[config.mk]
export PLATFORM = asap7
export DESIGN_NAME = multicycle_ctrl_flat
export DESIGN_NICKNAME = d
export VERILOG_FILES = /design/src/rtl/multicycle_ctrl_if.sv /design/src/rtl/multicycle_ctrl.sv /design/src/flat_wrapper.sv
export SDC_FILE = /design/constraint.sdc
export NUM_CORES = 1
export LEC_CHECK = 0
export ABC_AREA = 1
export BUFFER_PORTS_ARGS = -buffer_cell BUFx2_ASAP7_75t_R
export CAP_MARGIN = 10
export CORE_MARGIN = 1
export CORE_UTILIZATION = 57
export CORNER = TC
export CTS_BUF_LIST = BUFx8_ASAP7_75t_R BUFx16f_ASAP7_75t_R
export CTS_CLUSTER_DIAMETER = 25
export DETAILED_ROUTE_END_ITERATION = 7
export PLACE_DENSITY = 0.8
export SLEW_MARGIN = 30
export SYNTH_ARGS = -nofsm -noshare
export SYNTH_HDL_FRONTEND = slang
export SYNTH_SLANG_ARGS = --single-unit
[constraint.sdc]
# times in ps, capacitances in fF
create_clock -name clock -period 430 [get_ports clock]
set_input_delay 43 -clock clock [delete_from_list [all_inputs] [get_ports clock]]
set_output_delay 43 -clock clock [all_outputs]
set_load 2 [all_outputs]
[src/rtl/multicycle_ctrl_if.sv]
// Memory-port handshake between the multi-cycle control FSM and the shared memory.
interface multicycle_ctrl_if;
  logic mem_req;
  logic mem_we;
  logic mem_addr_sel;
  logic mem_ready;

  modport master (
    output mem_req,
    output mem_we,
    output mem_addr_sel,
    input  mem_ready
  );

  modport slave (
    input  mem_req,
    input  mem_we,
    input  mem_addr_sel,
    output mem_ready
  );
endinterface

[src/rtl/multicycle_ctrl.sv]
// Main control FSM of the multi-cycle RV32I core: sequences FETCH/DECODE/EXECUTE/MEM/WB,
// drives per-state enables and mux selects, watches memory timeouts and illegal opcodes,
// and counts retired instructions.
module multicycle_ctrl #(
  parameter int unsigned MEM_TIMEOUT = 16,
  parameter int unsigned CNT_W       = 32
) (
  input  logic                 clock,
  input  logic                 reset,
  multicycle_ctrl_if.master    mem,
  input  logic [6:0]           opcode,
  input  logic                 branch_cond,
  output logic                 ir_we,
  output logic                 rf_we,
  output logic [1:0]           wb_sel,
  output logic                 pc_we,
  output logic [1:0]           pc_sel,
  output logic [1:0]           alu_a_sel,
  output logic                 alu_b_sel,
  output logic                 halted,
  output logic                 trap,
  output logic [1:0]           trap_cause,
  output logic [CNT_W-1:0]     instret
);

  typedef enum logic [2:0] {
    S_FETCH, S_DECODE, S_EXECUTE, S_MEM, S_WB, S_HALT, S_TRAP
  } state_e;

  localparam logic [6:0] OPC_OP     = 7'b0110011;
  localparam logic [6:0] OPC_OPIMM  = 7'b0010011;
  localparam logic [6:0] OPC_LUI    = 7'b0110111;
  localparam logic [6:0] OPC_AUIPC  = 7'b0010111;
  localparam logic [6:0] OPC_LOAD   = 7'b0000011;
  localparam logic [6:0] OPC_STORE  = 7'b0100011;
  localparam logic [6:0] OPC_BRANCH = 7'b1100011;
  localparam logic [6:0] OPC_JAL    = 7'b1101111;
  localparam logic [6:0] OPC_JALR   = 7'b1100111;
  localparam logic [6:0] OPC_SYSTEM = 7'b1110011;

  // Watchdog holds the number of wait cycles already spent; it trips on the cycle where
  // it equals MEM_TIMEOUT-1 and mem_ready is still low.
  localparam int unsigned     WD_W    = (MEM_TIMEOUT > 1) ? $clog2(MEM_TIMEOUT) : 1;
  localparam logic [WD_W-1:0] WD_LAST = WD_W'((MEM_TIMEOUT > 0) ? MEM_TIMEOUT - 1 : 0);

  state_e           state_q, state_d;
  logic [CNT_W-1:0] instret_q, instret_d;
  logic [1:0]       cause_q, cause_d;
  logic [WD_W-1:0]  wdog_q, wdog_d;

  logic req_s, we_s, irwe_s, rfwe_s, pcwe_s, addr_sel_s;
  logic is_op, is_opimm, is_lui, is_auipc, is_load, is_store, is_branch, is_jal, is_jalr;
  logic is_legal, timeout;

  // Opcode classification and watchdog trip condition.
  always_comb begin
    is_op     = (opcode == OPC_OP);
    is_opimm  = (opcode == OPC_OPIMM);
    is_lui    = (opcode == OPC_LUI);
    is_auipc  = (opcode == OPC_AUIPC);
    is_load   = (opcode == OPC_LOAD);
    is_store  = (opcode == OPC_STORE);
    is_branch = (opcode == OPC_BRANCH);
    is_jal    = (opcode == OPC_JAL);
    is_jalr   = (opcode == OPC_JALR);
    is_legal  = is_op | is_opimm | is_lui | is_auipc | is_load | is_store |
                is_branch | is_jal | is_jalr;
    timeout   = (MEM_TIMEOUT != 0) && (wdog_q == WD_LAST);
  end

  // Next-state, Moore selects and raw strobes; strobes are gated by reset afterwards.
  always_comb begin
    state_d    = state_q;
    cause_d    = cause_q;
    wdog_d     = '0;
    req_s      = 1'b0;
    we_s       = 1'b0;
    irwe_s     = 1'b0;
    rfwe_s     = 1'b0;
    pcwe_s     = 1'b0;
    addr_sel_s = 1'b0;
    wb_sel     = 2'd0;
    pc_sel     = 2'd0;
    alu_a_sel  = 2'd0;
    alu_b_sel  = 1'b0;

    unique case (state_q)
      S_FETCH: begin
        req_s = 1'b1;
        if (mem.mem_ready) begin
          irwe_s  = 1'b1;
          state_d = S_DECODE;
        end else if (timeout) begin
          state_d = S_TRAP;
          cause_d = 2'd2;
        end else if (MEM_TIMEOUT != 0) begin
          wdog_d = wdog_q + WD_W'(1);
        end
      end
      S_DECODE: begin
        if (is_legal) begin
          state_d = S_EXECUTE;
        end else if (opcode == OPC_SYSTEM) begin
          state_d = S_HALT;
        end else begin
          state_d = S_TRAP;
          cause_d = 2'd1;
        end
      end
      S_EXECUTE: begin
        if (is_opimm | is_load | is_store | is_jalr) begin
          alu_b_sel = 1'b1;
        end else if (is_auipc) begin
          alu_a_sel = 2'd1;
          alu_b_sel = 1'b1;
        end else if (is_lui) begin
          alu_a_sel = 2'd2;
          alu_b_sel = 1'b1;
        end
        if (is_branch) begin
          pcwe_s  = 1'b1;
          pc_sel  = branch_cond ? 2'd1 : 2'd0;
          state_d = S_FETCH;
        end else if (is_load | is_store) begin
          state_d = S_MEM;
        end else begin
          state_d = S_WB;
        end
      end
      S_MEM: begin
        req_s      = 1'b1;
        addr_sel_s = 1'b1;
        we_s       = is_store;
        if (mem.mem_ready) begin
          if (is_store) begin
            pcwe_s  = 1'b1;
            state_d = S_FETCH;
          end else begin
            state_d = S_WB;
          end
        end else if (timeout) begin
          state_d = S_TRAP;
          cause_d = 2'd2;
        end else if (MEM_TIMEOUT != 0) begin
          wdog_d = wdog_q + WD_W'(1);
        end
      end
      S_WB: begin
        rfwe_s  = 1'b1;
        pcwe_s  = 1'b1;
        state_d = S_FETCH;
        if (is_load) begin
          wb_sel = 2'd1;
        end else if (is_jal) begin
          wb_sel = 2'd2;
          pc_sel = 2'd1;
        end else if (is_jalr) begin
          wb_sel = 2'd2;
          pc_sel = 2'd2;
        end
      end
      S_HALT, S_TRAP: begin
        state_d = state_q;
      end
      default: begin
        state_d = S_FETCH;
      end
    endcase

    // Strobes are forced low during reset so an aborted request never commits anything.
    ir_we     = irwe_s & ~reset;
    rf_we     = rfwe_s & ~reset;
    pc_we     = pcwe_s & ~reset;
    instret_d = instret_q + (pc_we ? CNT_W'(1) : CNT_W'(0));
  end

  assign mem.mem_req      = req_s & ~reset;
  assign mem.mem_we       = we_s & ~reset;
  assign mem.mem_addr_sel = addr_sel_s;
  assign halted           = (state_q == S_HALT) || (state_q == S_TRAP);
  assign trap             = (state_q == S_TRAP);
  assign trap_cause       = cause_q;
  assign instret          = instret_q;

  // State, retire counter, trap cause and watchdog registers.
  always_ff @(posedge clock) begin
    if (reset) begin
      state_q   <= S_FETCH;
      instret_q <= '0;
      cause_q   <= '0;
      wdog_q    <= '0;
    end else begin
      state_q   <= state_d;
      instret_q <= instret_d;
      cause_q   <= cause_d;
      wdog_q    <= wdog_d;
    end
  end

endmodule

[src/flat_wrapper.sv]
// flat-port wrapper written by rule: the top's interface ports become plain ports
module multicycle_ctrl_flat 
#(
  parameter int unsigned MEM_TIMEOUT = 16,
  parameter int unsigned CNT_W       = 32
)
  (clock, reset, opcode, branch_cond, ir_we, rf_we, wb_sel, pc_we, pc_sel, alu_a_sel, alu_b_sel, halted, trap, trap_cause, instret, mem_mem_req, mem_mem_we, mem_mem_addr_sel, mem_mem_ready);
  multicycle_ctrl_if mem_i ();
  input  logic clock;
  input  logic reset;
  input  logic [6:0] opcode;
  input  logic branch_cond;
  output logic ir_we;
  output logic rf_we;
  output logic [1:0] wb_sel;
  output logic pc_we;
  output logic [1:0] pc_sel;
  output logic [1:0] alu_a_sel;
  output logic alu_b_sel;
  output logic halted;
  output logic trap;
  output logic [1:0] trap_cause;
  output logic [CNT_W-1:0] instret;
  output wire logic [$bits(mem_i.mem_req)-1:0] mem_mem_req;
  output wire logic [$bits(mem_i.mem_we)-1:0] mem_mem_we;
  output wire logic [$bits(mem_i.mem_addr_sel)-1:0] mem_mem_addr_sel;
  input wire logic [$bits(mem_i.mem_ready)-1:0] mem_mem_ready;
  assign mem_mem_req = mem_i.mem_req;
  assign mem_mem_we = mem_i.mem_we;
  assign mem_mem_addr_sel = mem_i.mem_addr_sel;
  assign mem_i.mem_ready = mem_mem_ready;
  multicycle_ctrl #(.MEM_TIMEOUT(MEM_TIMEOUT), .CNT_W(CNT_W)) u_core (.clock(clock), .reset(reset), .mem(mem_i), .opcode(opcode), .branch_cond(branch_cond), .ir_we(ir_we), .rf_we(rf_we), .wb_sel(wb_sel), .pc_we(pc_we), .pc_sel(pc_sel), .alu_a_sel(alu_a_sel), .alu_b_sel(alu_b_sel), .halted(halted), .trap(trap), .trap_cause(trap_cause), .instret(instret));
endmodule
---- After elaboration in Yosys (flattened, before gate mapping) ----
Cells that the tools add are included.
storage, ports and cells
  memory bits (writable) .................. 0
  word-level logic and storage cells ...... 95
  latch bits .............................. 0
  bits in read-only memories .............. 0
  register bits ........................... 41
  memories ................................ 0
cells by class
  muxes and demuxes ....................... 42
  bitwise gates (word level) .............. 19
  eq/ne operators ......................... 21
  multipliers ............................. 0
  add/subtract/negate cells ............... 2
  divide/modulo/power cells ............... 0
  reductions and logical operators ........ 7
  order comparisons ....................... 0
  shift operators ......................... 0
operators with widths
  cell                                                    count
  adder 32 bit                                            1
  2-to-1 mux 2 bit                                        16
  equality test 7 bit (second input constant)             4
  equality test 7 x 6 -> 1 bit (second input constant)    3
  2-to-1 mux 3 bit                                        7
  2-to-1 mux 1 bit                                        15
  case mux 3 bit (5 select lines)                         1
  equality test 7 x 5 -> 1 bit (second input constant)    2
  OR 1 bit                                                12
  equality test 3 bit (second input constant)             3
  case mux 2 bit (2 select lines)                         2
  equality test 7 x 2 -> 1 bit (second input constant)    1
  equality test 3 x 2 -> 1 bit (second input constant)    2
  inequality test 2 bit (second input constant)           3
  bitwise AND 1 bit                                       5
  AND reduction 5 bit                                     1
  adder 4 x 1 -> 4 bit (second input constant)            1
  equality test 4 bit (second input constant)             1
  OR reduction 2 bit                                      2
  OR reduction 4 bit                                      1
  equality test 3 x 1 -> 1 bit (second input constant)    1
  logical NOT 3 bit                                       1
  case mux 1 bit (3 select lines)                         1
  inequality test 2 x 1 -> 1 bit (second input constant)  1
  other kinds (3)                                         4

---- Longest topological paths before layout ----
Gate-level depths: netlist (run 1).
  depth in word-level cells ............... 11
  depth in mapped cells ................... 12

---- Least setup slack after synthesis (run 1) ----
OpenSTA, ideal clock, no wires.
  path kind ............................... register to register
  start ................................... register u_core.state_q[1]
  end ..................................... register u_core.instret_q[13] (netlist: u_core.instret[13])
  period minus slack after synthesis ...... 313.0 ps
  library setup time ...................... 20.4 ps
  path slack .............................. 117.0 ps
  stages on the path, launching flop included .. 10
  buffers on the path ..................... 0
  data arrival time ....................... 292.6 ps
  cells stage by stage .................... DFFHQNx1 INVx2 AND3x4 INVx1 OAI21x1 OAI21x1 NOR2x2 AND3x1 XOR2x2 NOR2x2
on the way
  word-level cells in the longest chain between the ends .. 5
ends and longest elaborated chain
  what                                                                        RTL line                source
  start, declared                                                             multicycle_ctrl.sv:46   state_e state_q, state_d;
  start signal, assigned                                                      multicycle_ctrl.sv:193  state_q <= state_d;
  equality test 3 bit / equality test 3 x 2 -> 1 bit (equally long branches)  multicycle_ctrl.sv:87   unique case (state_q)
  case mux 1 bit (3 select lines) (*)                                         multicycle_ctrl.sv:87
  bitwise AND 1 bit (*)                                                       multicycle_ctrl.sv:173  pc_we = pcwe_s & ~reset;
  2-to-1 mux 1 bit (*)                                                        multicycle_ctrl.sv:174  instret_d = instret_q + (pc_we ? CNT_W'(1) : CNT_W'(0));
  adder 32 bit (*)                                                            multicycle_ctrl.sv:174
  end signal, assigned                                                        multicycle_ctrl.sv:194  instret_q <= instret_d;
  end, declared                                                               multicycle_ctrl.sv:47   logic [CNT_W-1:0] instret_q, instret_d;
Mark *: on every way between the ends. The rest lies on a longest branch, timed or not.
A chain may end at the register's enable or synchronous reset.

---- Worst setup path in the final report (run 1) ----
  start ................................... register u_core.state_q[2]
  end ..................................... register u_core.instret_q[13] (netlist: u_core.instret[13])
The elaborated chain is that of the path after synthesis.

==> reports/metrics.cfg, run 1 <==
[routing]
vias = 3256
drtPass1Iterations = 4
drt_first_iter_violations = 61
drcViolationCount = 0
ant_nets = 0
viasPerCell = 6.59
post_drt_wl_per_cell_um = 1.73
totalWireLength_um = 854

[sta]
min_period_ps = 333
timing.hold.ws_ps = 30.4
slew_violations = 0
timing.final.ws_setup_ps = 97.3
relSlewSlack = 0.750
rsz0062_at_grt = no
setup_viol = 0
worstMarginPinSlew_ps = 80.0
finalSetupTns_ps = 0
fmax_mhz = 3010
period_share = 0.774
skew_ps = 2.48
hold_violations = 0

[grt]
overflow = 0
grt_pass1_wl_um = 1410
grt.total_usage = 0.0945
grt_max_degree = 20
grt_pass1_vias = 3171

[final_layout]
layout-area-overhead-vs-synth_pct = 15.7
fillers = 411
num_antenna_cells = 0
instances_no_fill = 494
final_nets = 442
final_area_um2 = 49.6
final_common_cell = INVx1
final_cell_mix = INVx1 (67), BUFx2 (59), DFFHQNx1 (41)
fin_util = 0.686
drive_above_1_share = 0.315

[place]
dpl.cell_count = 486
preCtsSetupSlack_ps = 93.1
hpwlAfterDp_um = 709
gp_congestion = 0.610
place_area_um2 = 48.4
port_buffers = 59

[critical_path]
worstPathArrival_ps = 374
worstSetupStartpointType = flip-flop
critPathCaptureType = flip-flop
cp_data_required_time_ps = 472
worst-setup-path-type = reg -> reg
worst_r2r_endpoint = u_core.instret[13]$_SDFF_PP0_
cp_max_fo = 7
r2r_slack_ps = 97
r2r-start = u_core.state_q[2]$_SDFFE_PP0N_
r2r_cells = 9

[power]
power_density_mw_per_mm2 = 6120
p_leak_nw = 44.6
peakVddDrop_v = 0.00178
finalPower_mw = 0.303

[synth]
synth_comb_area_leader = simple AND/OR/NAND/NOR gates
synth_cells = 371
async_flop_share = 0
synth_compound_area_frac = 0.151
avgSynthCellArea_um2 = 0.116
synth-simple-area-share = 0.451
synth-seq-cells = 41
syn_nets = 382
synth-main-ff-cell = DFFHQNx1
netlist_area_um2 = 42.9
ys_seq_area_frac = 0.279
yosys_warnings = 1
synth-adder-area-share = 0
synth.distinct_cells = 31
synthXorXnorAreaFrac = 0.0224

[clocking]
htreeDepth = 2
cts_resized = 0
cts_buffer_depth = 2
clk_latency_ps = 48
cts.clk_slew.worst_paths_ps = 17
cts_buffers = 5
cts_tree = built
clock_sinks = 41
cts-root-buf = BUFx8
post-cts-setup-buffers = 0
postCtsHoldBufs = 0

[floorplan]
die_area_um2 = 114
initial_core_util = 0.593
coreArea_um2 = 72.3
die_h_um = 10.7
die_w_um = 10.7
ios = 60
num_rows = 31

[run_status]
status = completed

[worst_hold_path]
hp-class = in -> reg
holdPathEnd = u_core.instret[31]$_SDFF_PP0_
min_path_cells = 2
hp-start = reset

[job]
maxCapViolations = 0

## kinds of logic (layout without fill, tap and decap cells)
logic type / Yosys count / in the layout
buffers and inverters: 82 / 143
flip-flops: 41 / 41
AND/OR/NAND/NOR: 184 / 184
XOR/XNOR: 6 / 6
AO/OA/AOI/OAI: 58 / 58
## layout make-up
class	count	area, um2	share of cell area
clock buffer	6	1.05	0.0212
multi-input combinational	248	26.8	0.540
timing repair buffer	61	4.48	0.0902
sequential	41	12.0	0.241
tap	62	1.81	0.0364
inverter	74	3.44	0.0694
clock inverter	2	0.117	0.00235
## critical path: stages, from the launching register on
cell and delay [ps]:
DFFHQNx1 81, INVx3 24, AND3x4 33, INVx1 13
OAI21x1 13, OAI21x1 39, NOR2x2 36, AND3x1 33
XOR2x2 41, NOR2x2 10
## where the power goes
group	total, mW	internal (mW)	leakage [nW]	switching [mW]
clock network	0.0884	0.0488	1.53	0.0396
logic	0.0821	0.0325	34.0	0.0496
registers	0.133	0.123	9.00	0.00954
total	0.303	0.205	44.6	0.0987
## metal layers
layer	part of all wire	vias up	GRT usage	wire length [um]
M7	0	-	0	0
M6	0	0	0	0
M5	0.036	0	0.0274	31
M4	0.094	33	0.0288	80
M3	0.50	190	0.201	430
M2	0.37	1706	0.199	312
M1	-	1327	-	-
## worst max path at each step
stage | start | endpoint | slack [ps] | cells after the start
floorplan | u_core.state_q[1]$_SDFFE_PP0N_ | u_core.instret[13]$_SDFF_PP0_ | 117 | 9
global placement | u_core.state_q[2]$_SDFFE_PP0N_ | u_core.instret[13]$_SDFF_PP0_ | 99 | 9
detailed placement | u_core.state_q[2]$_SDFFE_PP0N_ | u_core.instret[13]$_SDFF_PP0_ | 93 | 9
CTS | u_core.state_q[2]$_SDFFE_PP0N_ | u_core.instret[13]$_SDFF_PP0_ | 97 | 9
global route | u_core.state_q[2]$_SDFFE_PP0N_ | u_core.instret[31]$_SDFF_PP0_ | 85 | 11
finish | u_core.state_q[2]$_SDFFE_PP0N_ | u_core.instret[13]$_SDFF_PP0_ | 97 | 9
## sequential cells by signal (all words and copies together), names as in the netlist
name / flops
u_core.instret: 32
u_core.wdog_q: 4
u_core.trap_cause: 2
u_core.state_q: 3
## cell usage after synthesis, types with 5 or more instances
library cell  number  share of area
OA21x2            13          0.031
DFFHQNx1          41           0.28
NOR3x1             6          0.022
NAND2x1           24          0.049
NAND2x2            7          0.024
AND4x1            11          0.026
AND3x1            34          0.069
AND2x2            21          0.043
NOR2x1            33          0.067
NAND3x1           18          0.067
NOR2x2             5          0.017
XOR2x2             6          0.022
INVx1             66          0.067
BUFx2              6          0.010
OR3x1             11          0.022
AO21x1             5          0.010
OAI21x1           16          0.044
AOI21x1           21          0.057
(Power assumes the default switching activity.)
==> run 2: changes to the inputs <==
--- a/config.mk
+++ b/config.mk
@@ -9,12 +9,12 @@
 export BUFFER_PORTS_ARGS = -buffer_cell BUFx2_ASAP7_75t_R
 export CAP_MARGIN = 10
 export CORE_MARGIN = 1
-export CORE_UTILIZATION = 57
+export CORE_UTILIZATION = 51
 export CORNER = TC
 export CTS_BUF_LIST = BUFx8_ASAP7_75t_R BUFx16f_ASAP7_75t_R
 export CTS_CLUSTER_DIAMETER = 25
 export DETAILED_ROUTE_END_ITERATION = 7
-export PLACE_DENSITY = 0.8
+export PLACE_DENSITY = 0.76
 export SLEW_MARGIN = 30
 export SYNTH_ARGS = -nofsm -noshare
 export SYNTH_HDL_FRONTEND = slang
==> constraint.sdc (replaced) <==
# times in ps, capacitances in fF
create_clock -name clock -period 267 [get_ports clock]
set_input_delay 26.7 -clock clock [delete_from_list [all_inputs] [get_ports clock]]
set_output_delay 26.7 -clock clock [all_outputs]
set_load 2 [all_outputs]
==> run 2 against run 1 <==
Effect of this change:
- the run now ends with negative setup slack unresolved
- clock power up 61%
- cell area grew 16%
- register-to-register slack got worse by 130 ps
- sequential share of layout area fell by 3.3 points
- sequential power is 58% higher
- hold slack better by 8.0 ps
- critical endpoint is now pc_we
==> reports/metrics.cfg, run 2 (synthesis results as in run 1) <==
[sta]
setup_viol = 44
timing.final.ws_setup_ps = -38.8
fmax_mhz = 3270
min_period_ps = 306
hold_violations = 0
slew_violations = 0
period_share = 1.15
skew_ps = 3.04
timing.hold.ws_ps = 38.4
relSlewSlack = 0.684
worstMarginPinSlew_ps = 101
rsz0062_at_grt = yes

[place]
hpwlAfterDp_um = 783
preCtsSetupSlack_ps = -35.1
dpl.cell_count = 550
port_buffers = 59
gp_congestion = 0.598

[final_layout]
drive_above_1_share = 0.435
largest_reg_flops = 32
final_common_cell = BUFx3
fillers = 435
final_nets = 513
layout-area-overhead-vs-synth_pct = 34.5
num_antenna_cells = 0
instances_no_fill = 569
final_cell_mix = BUFx3 (69), INVx1 (64), BUFx2 (49)

[job]
maxCapViolations = 0

[clocking]
cts_buffers = 5
clk_latency_ps = 49
cts-root-buf = BUFx8
htreeDepth = 2
cts_buffer_depth = 2
clock_sinks = 41
cts.clk_slew.worst_paths_ps = 16
cts_tree = built

[floorplan]
die_area_um2 = 125
coreArea_um2 = 81.3
initial_core_util = 0.528
ios = 60
num_rows = 33
die_w_um = 11.2
die_h_um = 11.2

[critical_path]
worstPathCellList = NOR2x2, BUFx3, INVx2, NOR2x1, NAND3x1, AOI21x1, BUFx3, BUFx6f
cp_slowest_cell = DFFHQNx2
worstPathArrival_ps = 279
cpMostUsedCell = BUFx3
cpLargestDelayFamily = flip-flops
worstSetupStartpointType = flip-flop
critPathBufInv = 4
critPathCaptureType = output pin
cp_max_fo = 7
cp_data_required_time_ps = 240
worst-setup-path-type = reg -> out
slowest_delay_ps = 79

[grt]
grt_pass1_wl_um = 1560
grt_max_degree = 23
overflow = 0
grt_pass1_vias = 3541
grt.total_usage = 0.0963

[run_status]
violations = negative setup slack
status = finished, violations left

[power]
p_leak_nw = 61.3
power_density_mw_per_mm2 = 9540
peakVddDrop_v = 0.00307

[routing]
post_drt_wl_per_cell_um = 1.72
ant_nets = 0
viasPerCell = 6.44
totalWireLength_um = 979
drtPass1Iterations = 4
drcViolationCount = 0
drt_first_iter_violations = 42
vias = 3662

[worst_hold_path]
hp-class = in -> reg

[run 2: area by class of cell]
class                   instances  area, um2  share of cell area
repair buffers                132       11.6               0.202
inverters                      74       3.50              0.0607
flip-flops and latches         41       12.0               0.208
well taps                      66       1.92              0.0334
multi-input cells             248       27.5               0.476
clock inverters                 2      0.117             0.00202
clock buffers                   6       1.05              0.0182
[run 2: metal layers]
| layer | routed length, um | track usage | vias up |
|---|---|---|---|
| M4 | 90 | 0.0289 | 40 |
| M6 | 0 | 0 | 0 |
| M3 | 516 | 0.218 | 212 |
| M1 | - | - | 1467 |
| M7 | 0 | 0 | - |
| M5 | 37 | 0.0266 | 0 |
| M2 | 334 | 0.190 | 1943 |
[run 2: what timing repair did]
action,4_1_cts,5_1_grt
setup endpoints to repair,42,47
hold buffers,0,0
cloned,0,0
resized for setup,28,12
pin swaps,26,20
setup buffers,9,5
[run 2: final timing paths]
check | startpoint | end | slack [ps] | depth (start not counted)
setup reg to reg | u_core.state_q[0]$_SDFFE_PP0N_ | u_core.instret[12]$_SDFF_PP0_ | -35 | 10
setup / recovery | u_core.state_q[0]$_SDFFE_PP0N_ | pc_we | -39 | 8
hold reg to reg | u_core.trap_cause[1]$_SDFFE_PP0P_ | u_core.trap_cause[1]$_SDFFE_PP0P_ | 54 | 1
hold / removal | mem_mem_ready | u_core.wdog_q[2]$_SDFF_PP0_ | 38 | 4
[run 2: per-stage QoR]
| stage | total power, mW | utilization | instance area [um2] | setup TNS (ps) |
|---|---|---|---|---|
| after floorplan | 0.335 | - | 42.9 | -692 |
| after global placement | 0.383 | 0.665 | 54.0 | -713 |
| after detailed placement | 0.384 | 0.665 | 54.0 | -836 |
| after CTS | 0.545 | 0.702 | 57.1 | -883 |
| after global routing | 0.564 | 0.709 | 57.7 | -1328 |
| final | 0.550 | 0.709 | 57.7 | -915 |
[run 2: worst register-to-register path, stage by stage (launching register included)]
cell	delay [ps]
DFFHQNx2	76
NOR2x2	19
BUFx3	23
INVx2	9
NOR2x1	12
NAND3x1	18
AOI21x1	26
NAND3x1	40
NOR3x1	25
XOR2x2	32
NOR2x1	10
[run 2: power by group]
group / switching, mW / internal [mW]
Sequential: 0.0107 / 0.199
Clock: 0.0633 / 0.0785
Combinational: 0.101 / 0.0972
